The PDK used here is ASAP7 with modified .lib files: the timing, capacitance and power values were changed, while the .lef, .gds and wire RC files are unchanged. All results below are for the modified .lib, and differ from what the original PDK gives.

$ cat config.mk
export PLATFORM = asap7
export DESIGN_NAME = button_conditioner
export DESIGN_NICKNAME = d
export VERILOG_FILES = /design/src/rtl/button_conditioner.sv
export SDC_FILE = /design/constraint.sdc
export NUM_CORES = 1
export LEC_CHECK = 0
export BC_NLDM_LIB_FILES = /design/modified/asap7sc7p5t_AO_RVT_FF_nldm_211120.lib /design/modified/asap7sc7p5t_INVBUF_RVT_FF_nldm_220122.lib /design/modified/asap7sc7p5t_OA_RVT_FF_nldm_211120.lib /design/modified/asap7sc7p5t_SIMPLE_RVT_FF_nldm_211120.lib /design/modified/asap7sc7p5t_SEQ_RVT_FF_nldm_220123.lib
export BUFFER_PORTS_ARGS = -buffer_cell BUFx2_ASAP7_75t_R
export CORE_MARGIN = 2.5
export CORE_UTILIZATION = 45
export CORNER = BC
export CTS_CLUSTER_SIZE = 20
export DETAILED_ROUTE_END_ITERATION = 8
export GPL_TIMING_DRIVEN = 0
export PLACE_DENSITY = 0.69
export RECOVER_POWER = 25
export SLEW_MARGIN = 5
export SYNTH_ARGS = -nofsm -noshare
export SYNTH_HDL_FRONTEND = slang
export SYNTH_SLANG_ARGS = --single-unit
$ cat constraint.sdc
# times in ps, capacitances in fF
create_clock -name clk -period 185 [get_ports clk]
set_input_delay 27.75 -clock clk [delete_from_list [all_inputs] [get_ports clk]]
set_output_delay 27.75 -clock clk [all_outputs]
set_load 2 [all_outputs]
$ cat src/rtl/button_conditioner.sv
// Synchronizes, debounces and edge-detects four raw pushbuttons; a held change reaches btn_level after DEBOUNCE_COUNT+2 edges.
// No backpressure: press flags stay latched until rd_strobe clears them, and a press landing on the clearing edge wins.
module button_conditioner #(
  parameter int unsigned DEBOUNCE_COUNT = 16'd50_000,
  parameter int unsigned CNT_W          = 16
) (
  input  logic       clk,
  input  logic       rst_n,
  input  logic [3:0] btn_raw,
  input  logic       rd_strobe,
  output logic [3:0] btn_level,
  output logic [3:0] btn_press,
  output logic       press_any
);

  localparam logic [CNT_W-1:0] CNT_MAX = CNT_W'(DEBOUNCE_COUNT - 1);

  logic [3:0]       s1;
  logic [3:0]       s2;
  logic [3:0]       stable;
  logic [3:0]       stable_nxt;
  logic [3:0]       rise;
  logic [3:0]       press_nxt;
  logic [CNT_W-1:0] cnt     [4];
  logic [CNT_W-1:0] cnt_nxt [4];

  // A counter only advances while the synchronized input disagrees with the
  // accepted level; any agreement (a glitch ending) drops it back to zero.
  always_comb begin
    stable_nxt = stable;
    rise       = '0;
    for (int i = 0; i < 4; i++) begin
      cnt_nxt[i] = '0;
      if (s2[i] != stable[i]) begin
        if (cnt[i] == CNT_MAX) begin
          stable_nxt[i] = s2[i];
          rise[i]       = s2[i];
        end else begin
          cnt_nxt[i] = cnt[i] + CNT_W'(1);
        end
      end
    end
  end

  assign press_nxt = (btn_press & {4{~rd_strobe}}) | rise;

  always_ff @(posedge clk) begin
    if (!rst_n) begin
      s1        <= '0;
      s2        <= '0;
      stable    <= '0;
      btn_press <= '0;
      for (int i = 0; i < 4; i++) begin
        cnt[i] <= '0;
      end
    end else begin
      s1        <= btn_raw;
      s2        <= s1;
      stable    <= stable_nxt;
      btn_press <= press_nxt;
      for (int i = 0; i < 4; i++) begin
        cnt[i] <= cnt_nxt[i];
      end
    end
  end

  assign btn_level = stable;
  assign press_any = |btn_press;

endmodule
$ cat asap7_excerpts/config.mk
# Excerpt of asap7/config.mk
# The design's config.mk overrides what is set with ?=.
export DONT_USE_CELLS          = *x1p*_ASAP7* *xp*_ASAP7*
export DONT_USE_CELLS          += SDF* ICG*
export IO_PLACER_H             ?= M4
export IO_PLACER_V             ?= M5
export MIN_ROUTING_LAYER       ?= M2
export MIN_CLK_ROUTING_LAYER   ?= M4
export MAX_ROUTING_LAYER       ?= M7
$ cat asap7_excerpts/tech.lef
# Excerpt of asap7/lef/asap7_tech_1x_201209.lef
LAYER M1
  TYPE ROUTING ;
  DIRECTION VERTICAL ;
  PITCH 0.036 ;
  WIDTH 0.018 ;
END M1
LAYER M2
  TYPE ROUTING ;
  DIRECTION HORIZONTAL ;
  WIDTH 0.018 ;
  PITCH 0.045 0.036 ;
END M2
LAYER M3
  TYPE ROUTING ;
  DIRECTION VERTICAL ;
  PITCH 0.036 ;
  WIDTH 0.018 ;
END M3
LAYER M4
  TYPE ROUTING ;
  DIRECTION HORIZONTAL ;
  PITCH 0.048 ;
  WIDTH 0.024 ;
END M4
LAYER M5
  TYPE ROUTING ;
  DIRECTION VERTICAL ;
  PITCH 0.048 ;
  WIDTH 0.024 ;
END M5
LAYER M6
  TYPE ROUTING ;
  DIRECTION HORIZONTAL ;
  PITCH 0.064 ;
  WIDTH 0.032 ;
END M6
LAYER M7
  TYPE ROUTING ;
  DIRECTION VERTICAL ;
  PITCH 0.064 ;
  WIDTH 0.032 ;
  TYPE ROUTING ;
  DIRECTION VERTICAL ;
END M7
# Excerpt of asap7/lef/asap7sc7p5t_28_R_1x_220121a.lef
SITE asap7sc7p5t
  CLASS CORE ;
  SIZE 0.054 BY 0.270 ;
END asap7sc7p5t
$ cat asap7_excerpts/setRC.tcl
# Excerpt of asap7/setRC.tcl
# Resistance in kohm and capacitance in fF, per um of wire. Final timing uses extracted values instead.
set_layer_rc -layer M2 -resistance 4.62311E-02 -capacitance 1.84542E-01
set_layer_rc -layer M3 -resistance 3.63251E-02 -capacitance 1.53955E-01
set_layer_rc -layer M4 -resistance 2.03083E-02 -capacitance 1.89434E-01
set_layer_rc -layer M5 -resistance 1.93005E-02 -capacitance 1.71593E-01
set_layer_rc -layer M6 -resistance 1.18619E-02 -capacitance 1.76146E-01
set_layer_rc -layer M7 -resistance 1.25311E-02 -capacitance 1.47030E-01
set_wire_rc -signal -resistance 3.23151E-02 -capacitance 1.73323E-01
set_wire_rc -clock -resistance 5.13971E-02 -capacitance 1.44549E-01
$ cat asap7_excerpts/modified/cells.lib
/* Modified .lib (not the original ASAP7 values) */
/* Excerpt of the modified library that the flow read. Cells: for some kinds of gate, the type with
   the most instances after synthesis. Some cells of the worst setup path after synthesis are
   included. Delay tables are given for some arcs of that path, cut to the rows and columns near its
   slews and loads. Further tables are examples, with their first few index points only. All files
   have the units and conditions of the first. Everything else is left out. */
/* /design/modified/asap7sc7p5t_AO_RVT_FF_nldm_211120.lib (modified) */
library (asap7sc7p5t_AO_RVT_FF_nldm_211120) {
  delay_model : table_lookup;
  capacitive_load_unit (1,ff);
  leakage_power_unit : "1pW";
  time_unit : "1ps";
  voltage_unit : "1V";
  nom_voltage : 0.77;
  lu_table_template (delay_template_7x7_x1) {
    variable_1 : input_net_transition;
    variable_2 : total_output_net_capacitance;
  }
  cell (AOI21x1_ASAP7_75t_R) {
    area : 0.11664;
    leakage_power () {
      value : 160.777;
    }
    pin (Y) {
      direction : output;
      function : "(!A1 * !B) + (!A2 * !B)";
      timing () {
        related_pin : "A2";
        timing_sense : negative_unate;
        timing_type : combinational;
        cell_rise (delay_template_7x7_x1) {
          index_1 ("5, 10, 20");
          index_2 ("0.36, 0.72, 1.44");
          values ( \
            "5.62618, 6.43956, 8.02225", \
            "6.60072, 7.45914, 9.06338", \
            "7.98569, 8.99682, 10.8503" \
          );
        }
      }
    }
    pin (A1) {
      direction : input;
      capacitance : 0.94224;
    }
    pin (A2) {
      direction : input;
      capacitance : 0.828225;
    }
    pin (B) {
      direction : input;
      capacitance : 0.943631;
    }
  }
}
/* /design/modified/asap7sc7p5t_INVBUF_RVT_FF_nldm_220122.lib (modified) */
library (asap7sc7p5t_INVBUF_RVT_FF_nldm_211120) {
  lu_table_template (delay_template_7x7_x1) {
    variable_1 : input_net_transition;
    variable_2 : total_output_net_capacitance;
  }
  cell (BUFx2_ASAP7_75t_R) {
    area : 0.0729;
    leakage_power () {
      value : 158.301;
    }
    pin (Y) {
      direction : output;
      function : "A";
      timing () {
        related_pin : "A";
        timing_sense : positive_unate;
        timing_type : combinational;
        cell_rise (delay_template_7x7_x1) {
          index_1 ("5, 10");
          index_2 ("1.44, 2.88, 5.76");
          values ( \
            "8.9831, 10.6021, 13.4728", \
            "10.0625, 11.6773, 14.5498" \
          );
        }
      }
    }
    pin (A) {
      direction : input;
      capacitance : 0.571272;
    }
  }
  cell (INVx1_ASAP7_75t_R) {
    area : 0.04374;
    leakage_power () {
      value : 73.0603;
    }
    pin (Y) {
      direction : output;
      function : "!A";
      timing () {
        related_pin : "A";
        timing_sense : negative_unate;
        timing_type : combinational;
        cell_rise (delay_template_7x7_x1) {
          index_1 ("5, 10, 20");
          index_2 ("0.72, 1.44");
          values ( \
            "3.60364, 4.97388", \
            "4.62915, 6.14069", \
            "6.08044, 8.08822" \
          );
        }
      }
    }
    pin (A) {
      direction : input;
      capacitance : 0.622182;
    }
  }
}
/* /design/modified/asap7sc7p5t_OA_RVT_FF_nldm_211120.lib (modified) */
library (asap7sc7p5t_OA_RVT_FF_nldm_211120) {
  lu_table_template (delay_template_7x7_x1) {
    variable_1 : input_net_transition;
    variable_2 : total_output_net_capacitance;
  }
  power_lut_template (power_template_7x7_x1) {
    variable_1 : input_transition_time;
    variable_2 : total_output_net_capacitance;
  }
  cell (OAI21x1_ASAP7_75t_R) {
    area : 0.11664;
    leakage_power () {
      value : 210.622;
    }
    pin (Y) {
      direction : output;
      function : "(!A1 * !A2) + (!B)";
      timing () {
        related_pin : "A1";
        timing_sense : negative_unate;
        timing_type : combinational;
        cell_rise (delay_template_7x7_x1) {
          index_1 ("5, 10");
          index_2 ("0.72, 1.44, 2.88");
          values ( \
            "5.41311, 6.77343, 9.40537", \
            "6.48196, 7.82093, 10.4609" \
          );
        }
      }
      internal_power () {
        related_pin : "B";
        when : "(!A1 * A2)";
        rise_power (power_template_7x7_x1) {
          index_1 ("5, 10, 20");
          index_2 ("0.72, 1.44");
          values ( \
            "0.327282, 0.33361", \
            "0.3197, 0.323518", \
            "0.31979, 0.322688" \
          );
        }
      }
    }
    pin (A1) {
      direction : input;
      capacitance : 1.28878;
    }
    pin (A2) {
      direction : input;
      capacitance : 1.12208;
    }
    pin (B) {
      direction : input;
      capacitance : 1.43405;
    }
  }
}
/* /design/modified/asap7sc7p5t_SIMPLE_RVT_FF_nldm_211120.lib (modified) */
library (asap7sc7p5t_SIMPLE_RVT_FF_nldm_250407) {
  lu_table_template (delay_template_7x7) {
    variable_1 : input_net_transition;
    variable_2 : total_output_net_capacitance;
  }
  power_lut_template (power_template_7x7) {
    variable_1 : input_transition_time;
    variable_2 : total_output_net_capacitance;
  }
  cell (AND3x1_ASAP7_75t_R) {
    area : 0.08748;
    cell_leakage_power : 103.172;
    leakage_power () {
      value : 103.172;
    }
    pin (Y) {
      direction : output;
      function : "(A * B * C)";
      timing () {
        related_pin : "A";
        timing_sense : positive_unate;
        timing_type : combinational;
        cell_rise (delay_template_7x7) {
          index_1 ("5, 10, 20");
          index_2 ("0.72, 1.44");
          values ( \
            "13.7896, 16.0307", \
            "14.8889, 17.1176", \
            "17.0681, 19.3085" \
          );
        }
      }
      internal_power () {
        related_pin : "C";
        rise_power (power_template_7x7) {
          index_1 ("5, 10");
          index_2 ("0.72, 1.44");
          values ( \
            "0.217275, 0.223175", \
            "0.210868, 0.216705" \
          );
        }
      }
    }
    pin (A) {
      direction : input;
      capacitance : 0.555324;
    }
    pin (B) {
      direction : input;
      capacitance : 0.52058;
    }
    pin (C) {
      direction : input;
      capacitance : 0.548604;
    }
  }
  cell (NAND2x1_ASAP7_75t_R) {
    area : 0.08748;
    cell_leakage_power : 146.776;
    leakage_power () {
      value : 146.776;
    }
    pin (Y) {
      direction : output;
      function : "(!A) + (!B)";
      timing () {
        related_pin : "A";
        timing_sense : negative_unate;
        timing_type : combinational;
        cell_rise (delay_template_7x7) {
          index_1 ("5, 10, 20");
          index_2 ("0.72, 1.44");
          values ( \
            "6.20395, 7.80576", \
            "7.51518, 9.12656", \
            "9.83544, 11.7527" \
          );
        }
      }
    }
    pin (A) {
      direction : input;
      capacitance : 0.820025;
    }
    pin (B) {
      direction : input;
      capacitance : 0.821218;
    }
  }
  cell (NOR2x1_ASAP7_75t_R) {
    area : 0.08748;
    cell_leakage_power : 59.6348;
    leakage_power () {
      value : 59.6348;
    }
    pin (Y) {
      direction : output;
      function : "(!A * !B)";
      timing () {
        related_pin : "A";
        timing_sense : negative_unate;
        timing_type : combinational;
        cell_rise (delay_template_7x7) {
          index_1 ("5, 10");
          index_2 ("0.72, 1.44");
          values ( \
            "9.12969, 11.6715", \
            "10.7696, 13.3926" \
          );
        }
      }
    }
    pin (A) {
      direction : input;
      capacitance : 1.01318;
    }
    pin (B) {
      direction : input;
      capacitance : 1.0269;
    }
  }
  cell (OR4x1_ASAP7_75t_R) {
    area : 0.10206;
    cell_leakage_power : 99.7035;
    leakage_power () {
      value : 99.7035;
    }
    pin (Y) {
      direction : output;
      function : "(A) + (B) + (C) + (D)";
      timing () {
        related_pin : "D";
        timing_sense : positive_unate;
        timing_type : combinational;
        cell_fall (delay_template_7x7) {
          index_1 ("5, 10, 20");
          index_2 ("0.72, 1.44, 2.88");
          values ( \
            "27.5156, 30.6235, 35.7071", \
            "28.3742, 31.4798, 36.558", \
            "30.0009, 33.1151, 38.193" \
          );
        }
      }
    }
    pin (A) {
      direction : input;
      capacitance : 0.683207;
    }
    pin (B) {
      direction : input;
      capacitance : 0.638191;
    }
    pin (C) {
      direction : input;
      capacitance : 0.636827;
    }
    pin (D) {
      direction : input;
      capacitance : 0.655661;
    }
  }
  cell (OR4x2_ASAP7_75t_R) {
    area : 0.11664;
    pin (Y) {
      direction : output;
      function : "(A) + (B) + (C) + (D)";
      timing () {
        related_pin : "A";
        timing_sense : positive_unate;
        timing_type : combinational;
        cell_fall (delay_template_7x7) {
          index_1 ("10, 20, 40");
          index_2 ("1.44, 2.88, 5.76, 11.52");
          values ( \
            "31.2623, 34.8018, 40.4651, 49.7447", \
            "34.0789, 37.6082, 43.2759, 52.5465", \
            "40.1556, 43.692, 49.3182, 58.5964" \
          );
        }
      }
      timing () {
        related_pin : "C";
        timing_sense : positive_unate;
        timing_type : combinational;
        cell_fall (delay_template_7x7) {
          index_1 ("20, 40");
          index_2 ("1.44, 2.88, 5.76");
          values ( \
            "36.4738, 40.0104, 45.675", \
            "40.121, 43.6647, 49.3385" \
          );
        }
      }
    }
    pin (A) {
      direction : input;
      capacitance : 0.683231;
    }
    pin (B) {
      direction : input;
      capacitance : 0.638529;
    }
    pin (C) {
      direction : input;
      capacitance : 0.63615;
    }
    pin (D) {
      direction : input;
      capacitance : 0.654904;
    }
  }
  cell (XOR2x2_ASAP7_75t_R) {
    area : 0.16038;
    cell_leakage_power : 178.224;
    leakage_power () {
      value : 178.224;
    }
    pin (Y) {
      direction : output;
      function : "(A * !B) + (!A * B)";
      timing () {
        related_pin : "A";
        timing_sense : non_unate;
        timing_type : combinational;
        cell_rise (delay_template_7x7) {
          index_1 ("5, 10, 20");
          index_2 ("1.44, 2.88");
          values ( \
            "17.1338, 19.0513", \
            "18.2221, 20.1427", \
            "20.1149, 22.0372" \
          );
        }
      }
    }
    pin (A) {
      direction : input;
      capacitance : 0.796661;
    }
    pin (B) {
      direction : input;
      capacitance : 0.865392;
    }
  }
}
/* /design/modified/asap7sc7p5t_SEQ_RVT_FF_nldm_220123.lib (modified) */
library (asap7sc7p5t_SEQ_RVT_FF_nldm_220123) {
  lu_table_template (delay_template_7x7) {
    variable_1 : input_net_transition;
    variable_2 : total_output_net_capacitance;
  }
  power_lut_template (passive_power_template_7x1) {
    variable_1 : input_transition_time;
  }
  cell (DFFHQNx1_ASAP7_75t_R) {
    area : 0.2916;
    leakage_power () {
      value : 227.554;
    }
    pin (QN) {
      direction : output;
      function : "IQN";
      timing () {
        related_pin : "CLK";
        timing_sense : non_unate;
        timing_type : rising_edge;
        cell_fall (delay_template_7x7) {
          index_1 ("5, 10, 20");
          index_2 ("2.88, 5.76, 11.52");
          values ( \
            "37.8246, 45.8872, 59.3348", \
            "39.2165, 47.2781, 60.7124", \
            "41.6825, 49.7468, 63.2086" \
          );
        }
      }
    }
    pin (CLK) {
      direction : input;
      capacitance : 0.579431;
      internal_power () {
        when : "(!D * !QN)";
        fall_power (passive_power_template_7x1) {
          index_1 ("5, 10");
          values ( \
            "0.489058, 0.485111" \
          );
        }
      }
    }
    pin (D) {
      direction : input;
      capacitance : 0.689698;
    }
    ff (IQN,IQNN) {
      clocked_on : "CLK";
      next_state : "!D";
    }
  }
}
# results with the modified .lib
==> Word level (Yosys, flattened, before mapping) <==
Memories as Yosys holds them, arrays and structs flattened.
Index checks and enable logic that the tools add are counted.
{ "op_classes": {"n_eq_ne": 8, "bitwise_logic": 7, "n_mux": 22, "n_reduce_logical": 5, "n_addsub": 4} }
{ "op_table": {"columns": ["operator", "count"], "rows": [
  ["$mux 16", 12],
  ["$add 16x1->16 const B", 4],
  ["$eq 16x16->1 const B", 4],
  ["$mux 1", 10],
  ["$reduce_and 2->1", 4],
  ["$and 4x4->4", 1],
  ["$ne 1x1->1", 4],
  ["$or 1x1->1", 4],
  ["$or 4x4->4", 1],
  ["$reduce_or 4->1", 1],
  ["$not 1->1", 1]
]} }
{ "word_totals": {"wordCells": 54, "register_bits": 16, "mem_count": 1, "in_bits": 7, "output_inout_bits": 9, "ram_bits": 64} }
{ "mem_list": {"columns": ["memory", "words", "word_bits", "rd", "rd_ports_with_merged_regs", "wr", "line", "rtl"], "rows": [
  ["cnt", 4, 16, 4, 0, 4, "24", "logic [CNT_W-1:0] cnt [4];"]
]} }

==> Logic depth before layout (Yosys ltp) <==
{ "logic_depth": {"depth_word": 4, "depth_mapped": 6, "depth_no_buf": 4} }

==> Least setup slack after synthesis <==
No wires, ideal clock.
{ "synth_timing": {"path_type": "reg-to-reg", "start": "mem cnt[0][0]", "end": "reg btn_press[0]", "setup_time_ps": 13.3, "path_buffers": 0, "stages_incl_launch_ff": 5, "arrival_time_ps": 165.5, "setup_slack_ps": 6.2, "period_less_slack_ps": 178.8, "required_time_ps": 171.7, "path_cell_list": "DFFHQNx1 OR4x2 OR4x2 OR4x1 AOI21x1"} }
{ "synth_lines": {"columns": ["element", "line", "rtl"], "rows": [
  ["start, declared", "24", null],
  ["end signal, assigned", "60", "btn_press <= press_nxt;"],
  ["end, declared", "12", "output logic [3:0] btn_press,"]
]} }

==> The excerpt's cells in the synthesized netlist <==
{ "synth_cell_usage": {"columns": ["lib_cell", "count", "total_area_um2"], "rows": [
  ["DFFHQNx1", 80, 23.328],
  ["AND3x1", 33, 2.887],
  ["INVx1", 29, 1.268],
  ["NAND2x1", 27, 2.362],
  ["OAI21x1", 26, 3.033],
  ["OR4x1", 26, 2.654],
  ["XOR2x2", 14, 2.245],
  ["NOR2x1", 9, 0.787],
  ["BUFx2", 9, 0.656],
  ["AOI21x1", 4, 0.467],
  ["OR4x2", 2, 0.233],
  ["types not in the excerpt (19)", 114, 11.810],
  ["all cells", 373, 51.730]
]} }

==> Worst setup path after synthesis, arc by arc <==
No wires, ideal clock.
{ "synth_path_start": {"path_type": "reg-to-reg", "launch_clock_arrival_ps": 0.0} }
{ "synth_arcs": {"columns": ["lib_cell", "arc", "edge_in_out", "input_transition_ps", "fanout", "load_fF", "cell_delay_ps"], "rows": [
  ["DFFHQNx1", "CLK to QN", "rise to fall", 0.0, 5, 4.37, 40.6],
  ["OR4x2", "A to Y", "fall to fall", 28.9, 8, 5.74, 45.9],
  ["OR4x2", "C to Y", "fall to fall", 25.2, 4, 3.04, 41.3],
  ["OR4x1", "D to Y", "fall to fall", 17.8, 1, 0.83, 30.1],
  ["AOI21x1", "A2 to Y", "fall to rise", 11.5, 1, 0.69, 7.6]
]} }
{ "synth_capture": {"arrival_time_ps": 165.5, "required_time_ps": 171.7, "setup_slack_ps": 6.2} }

# results with the modified .lib
==> impl_metrics.env <==
export IMPL_grt_overflow_total=0
export IMPL_grt_setup_unrepaired="false"
export IMPL_synth_comb_area_leader="simple AND/OR/NAND/NOR gates"
export IMPL_crit_path_max_incr_delay_ps=48
export IMPL_worst_slew_margin_rel=0.855
export IMPL_setup_viol=0
export IMPL_path_cells="OR4x1, OR4x1, BUFx2, XNOR2x2, AND3x1"
export IMPL_synth_compound_area_frac=0.104
export IMPL_synth_top_area_share=0.451
export IMPL_antennaDiodeCount=0
export IMPL_swShare=0.341
export IMPL_drt_pass1_iter_count=3
export IMPL_drtIter0Drc=60
export IMPL_ant_nets=0
export IMPL_seq_area_um2=23.4
export IMPL_synth_area_leaders="DFFHQNx1 45%, OAI21x1 5.9%, AND3x1 5.6%"
export IMPL_post_drt_wl_per_cell_um=1.66
export IMPL_comb_power_share=0.023
export IMPL_synth_area_um2=51.7
export IMPL_yosys_area_share_xor_xnor=0.0558
export IMPL_yosys_top_cells_count="80 x DFFHQNx1, 33 x AND3x1, 29 x INVx1"
export IMPL_crit_slowest_cell="OR4x1"
export IMPL_finalHoldViolations=0
export IMPL_required_ps=213
export IMPL_ios=16
export IMPL_nets=409
export IMPL_dpl_cell_count=464
export IMPL_area_growth_pct=10.3
export IMPL_seqPwrFrac=0.535
export IMPL_synth_cell_types=30
export IMPL_synth_main_ff_cell="DFFHQNx1"
export IMPL_pwr_share_clk=0.442
export IMPL_fin_crit_sh=0.984
export IMPL_cts_buffers=9
export IMPL_synth_nets=380
export IMPL_clockBufferDepth=2
export IMPL_grt_pass1_vias=3038
export IMPL_r2r_slack_ps=3
export IMPL_synthCells=373
export IMPL_portBuffers=15
export IMPL_track_usage=0.0398
export IMPL_holdPathStages=2
export IMPL_yosys_warnings=1
export IMPL_fin_skew_ps=3.61
export IMPL_drive_gt1_frac=0.300
export IMPL_start_kind="register"
export IMPL_vias=3231
export IMPL_multiInputGateArea_um2=26.1
export IMPL_die_area_um2=247
export IMPL_yosys_area_top_type="DFFHQNx1"
export IMPL_fill_cells=569
export IMPL_wl_m3_um=358
export IMPL_pwr_density_cell_mw_per_mm2=14500
export IMPL_cap_violations=0
export IMPL_gp_congestion=0.485
export IMPL_insertion_delay_ps=34
export IMPL_yosys_area_share_simple=0.344
export IMPL_clkTransAtPathRegs_ps=15
export IMPL_totalWireLength_um=800
export IMPL_grt_pass1_wl_um=1330
export IMPL_max_freq_ghz=5.49
export IMPL_critPathMostFrequentCell="OR4x1"
export IMPL_initial_utilization=0.474
export IMPL_ir_worst_vdd_mv=6.39
export IMPL_power_internal_uw=545
export IMPL_power_uw=826
export IMPL_hpwl_um=575
export IMPL_r2r_end="cnt[3][10]"
export IMPL_fin_crit_ps=182
export IMPL_clock_sinks=80
export IMPL_worstSetupEndpointType="register"
export IMPL_r2r_cells=5
export IMPL_cts_max_level=3
export IMPL_crit_buf_inv=1
export IMPL_synthAdderAreaFrac=0
export IMPL_arrival_ps=210
export IMPL_hold_end="s1[1]"
export IMPL_path_max_fanout=9
export IMPL_power_switching_uw=282
export IMPL_synth_most_common_cell="DFFHQNx1"
export IMPL_drt_m2_wl_um=356
export IMPL_final_cells=483
export IMPL_worstSetupPathType="register to register"
export IMPL_syn_area_per_cell_um2=0.139
export IMPL_die_x_um=15.7
export IMPL_status="complete, no violations"
export IMPL_hold_path_class="input port to register"
export IMPL_route_m4_wl_um=70
export IMPL_core_um2=109
export IMPL_p_leak_nw=56.1
export IMPL_yosysSeqAreaShare=0.451
export IMPL_grt_max_degree=15
export IMPL_vias_per_cell=6.69
export IMPL_cp_top_family="simple AND/OR/NAND/NOR gates"
export IMPL_ys_async_sr_fraction=0
export IMPL_cts_tree="done"
export IMPL_tightestPinTransition_ps=46.3
export IMPL_hold_start="btn_raw[1]"
export IMPL_synth_seq_cells=80
export IMPL_rows=38
export IMPL_drc_errors=0
export IMPL_cts_root_buf="BUFx4"
export IMPL_die_h_um=15.7
export IMPL_finalMaxSlewViolations=0
export IMPL_r2r_start="cnt[3][0]"
registers in the layout, summed over array words and instances (netlist names):
| register | count |
|---|---|
| btn_level | 4 |
| s1 | 4 |
| btn_press | 4 |
| cnt | 64 |
| s2 | 4 |
area by class of cell:
cell class | count | share of cell area
Sequential cell | 80 | 0.409
Clock inverter | 7 | 0.0151
Buffer | 13 | 0.0189
Clock buffer | 9 | 0.0161
Multi-Input combinational cell | 251 | 0.456
Timing Repair Buffer | 18 | 0.0232
Inverter | 29 | 0.0222
Tap cell | 76 | 0.0388
through the flow:
stage	utilization	instance area [µm²]	setup TNS, ps	hold slack [ps]	setup slack [ps]
finish	0.523	57.1	0	1.74	2.94
floorplan	-	51.7	0	29.2	6.23
global placement	0.504	55.0	-1.99	33.3	-0.499
detailed placement	0.504	55.0	-13.7	33.8	-1.92
global route	0.523	57.1	0	0.246	0.343
CTS	0.522	56.9	0	0.308	3.53
worst max-delay path by stage:
| stage | from | end | slack, ps | cells past startpoint |
|---|---|---|---|---|
| final | cnt[3][0] | cnt[3][10] | 3 | 5 |
| after global routing | cnt[1][0] | cnt[1][1] | 0.3 | 5 |
| after CTS | cnt[1][0] | cnt[1][1] | 4 | 5 |
| after detailed placement | cnt[0][0] | cnt[0][4] | -2 | 5 |
| after global placement | cnt[0][0] | cnt[0][10] | -0.5 | 5 |
| after floorplan | cnt[0][0] | btn_press[0] | 6 | 4 |
placed cells by master, fill, tap and decap left out, drive strengths merged, types with 12 or more instances in the layout:
cell type  instances
NAND2             27
XOR2              14
INV               35
OR3               26
AND3              38
OR4               28
AND2              21
DFFHQN            80
OR2               14
BUF               40
AND4              12
OAI21             26
repair_timing:
item,CTS,global route
pin swaps,1,0
hold endpoints to repair,0,2
setup buffers,1,0
hold buffers,0,2
endpoints found under the setup margin,10,3
cloned,0,0
gates resized for setup,1,1
kinds of logic (layout without fill, tap and decap cells):
logic type,Yosys count,count (layout)
buffers and inverters,42,76
AND/OR/NAND/NOR,187,187
AO/OA/AOI/OAI,46,46
XOR/XNOR,18,18
flip-flops,80,80
layer usage:
metal	vias up	share of wire	track usage
M6	0	0	0
M5	0	0.019	0.0113
M3	100	0.45	0.0715
M4	13	0.088	0.0235
M1	1371	-	-
M2	1747	0.45	0.0892
M7	-	0	0
power by group through the flow:
stage / logic, mW / clock network [mW] / registers (mW)
floorplan: 0.0137 / 0 / 0.457
global placement: 0.0181 / 0 / 0.457
detailed placement: 0.0184 / 0 / 0.457
CTS: 0.0184 / 0.371 / 0.442
global route: 0.0203 / 0.389 / 0.442
finish: 0.0190 / 0.366 / 0.442
Note: power is estimated with default switching activity, not from simulation.
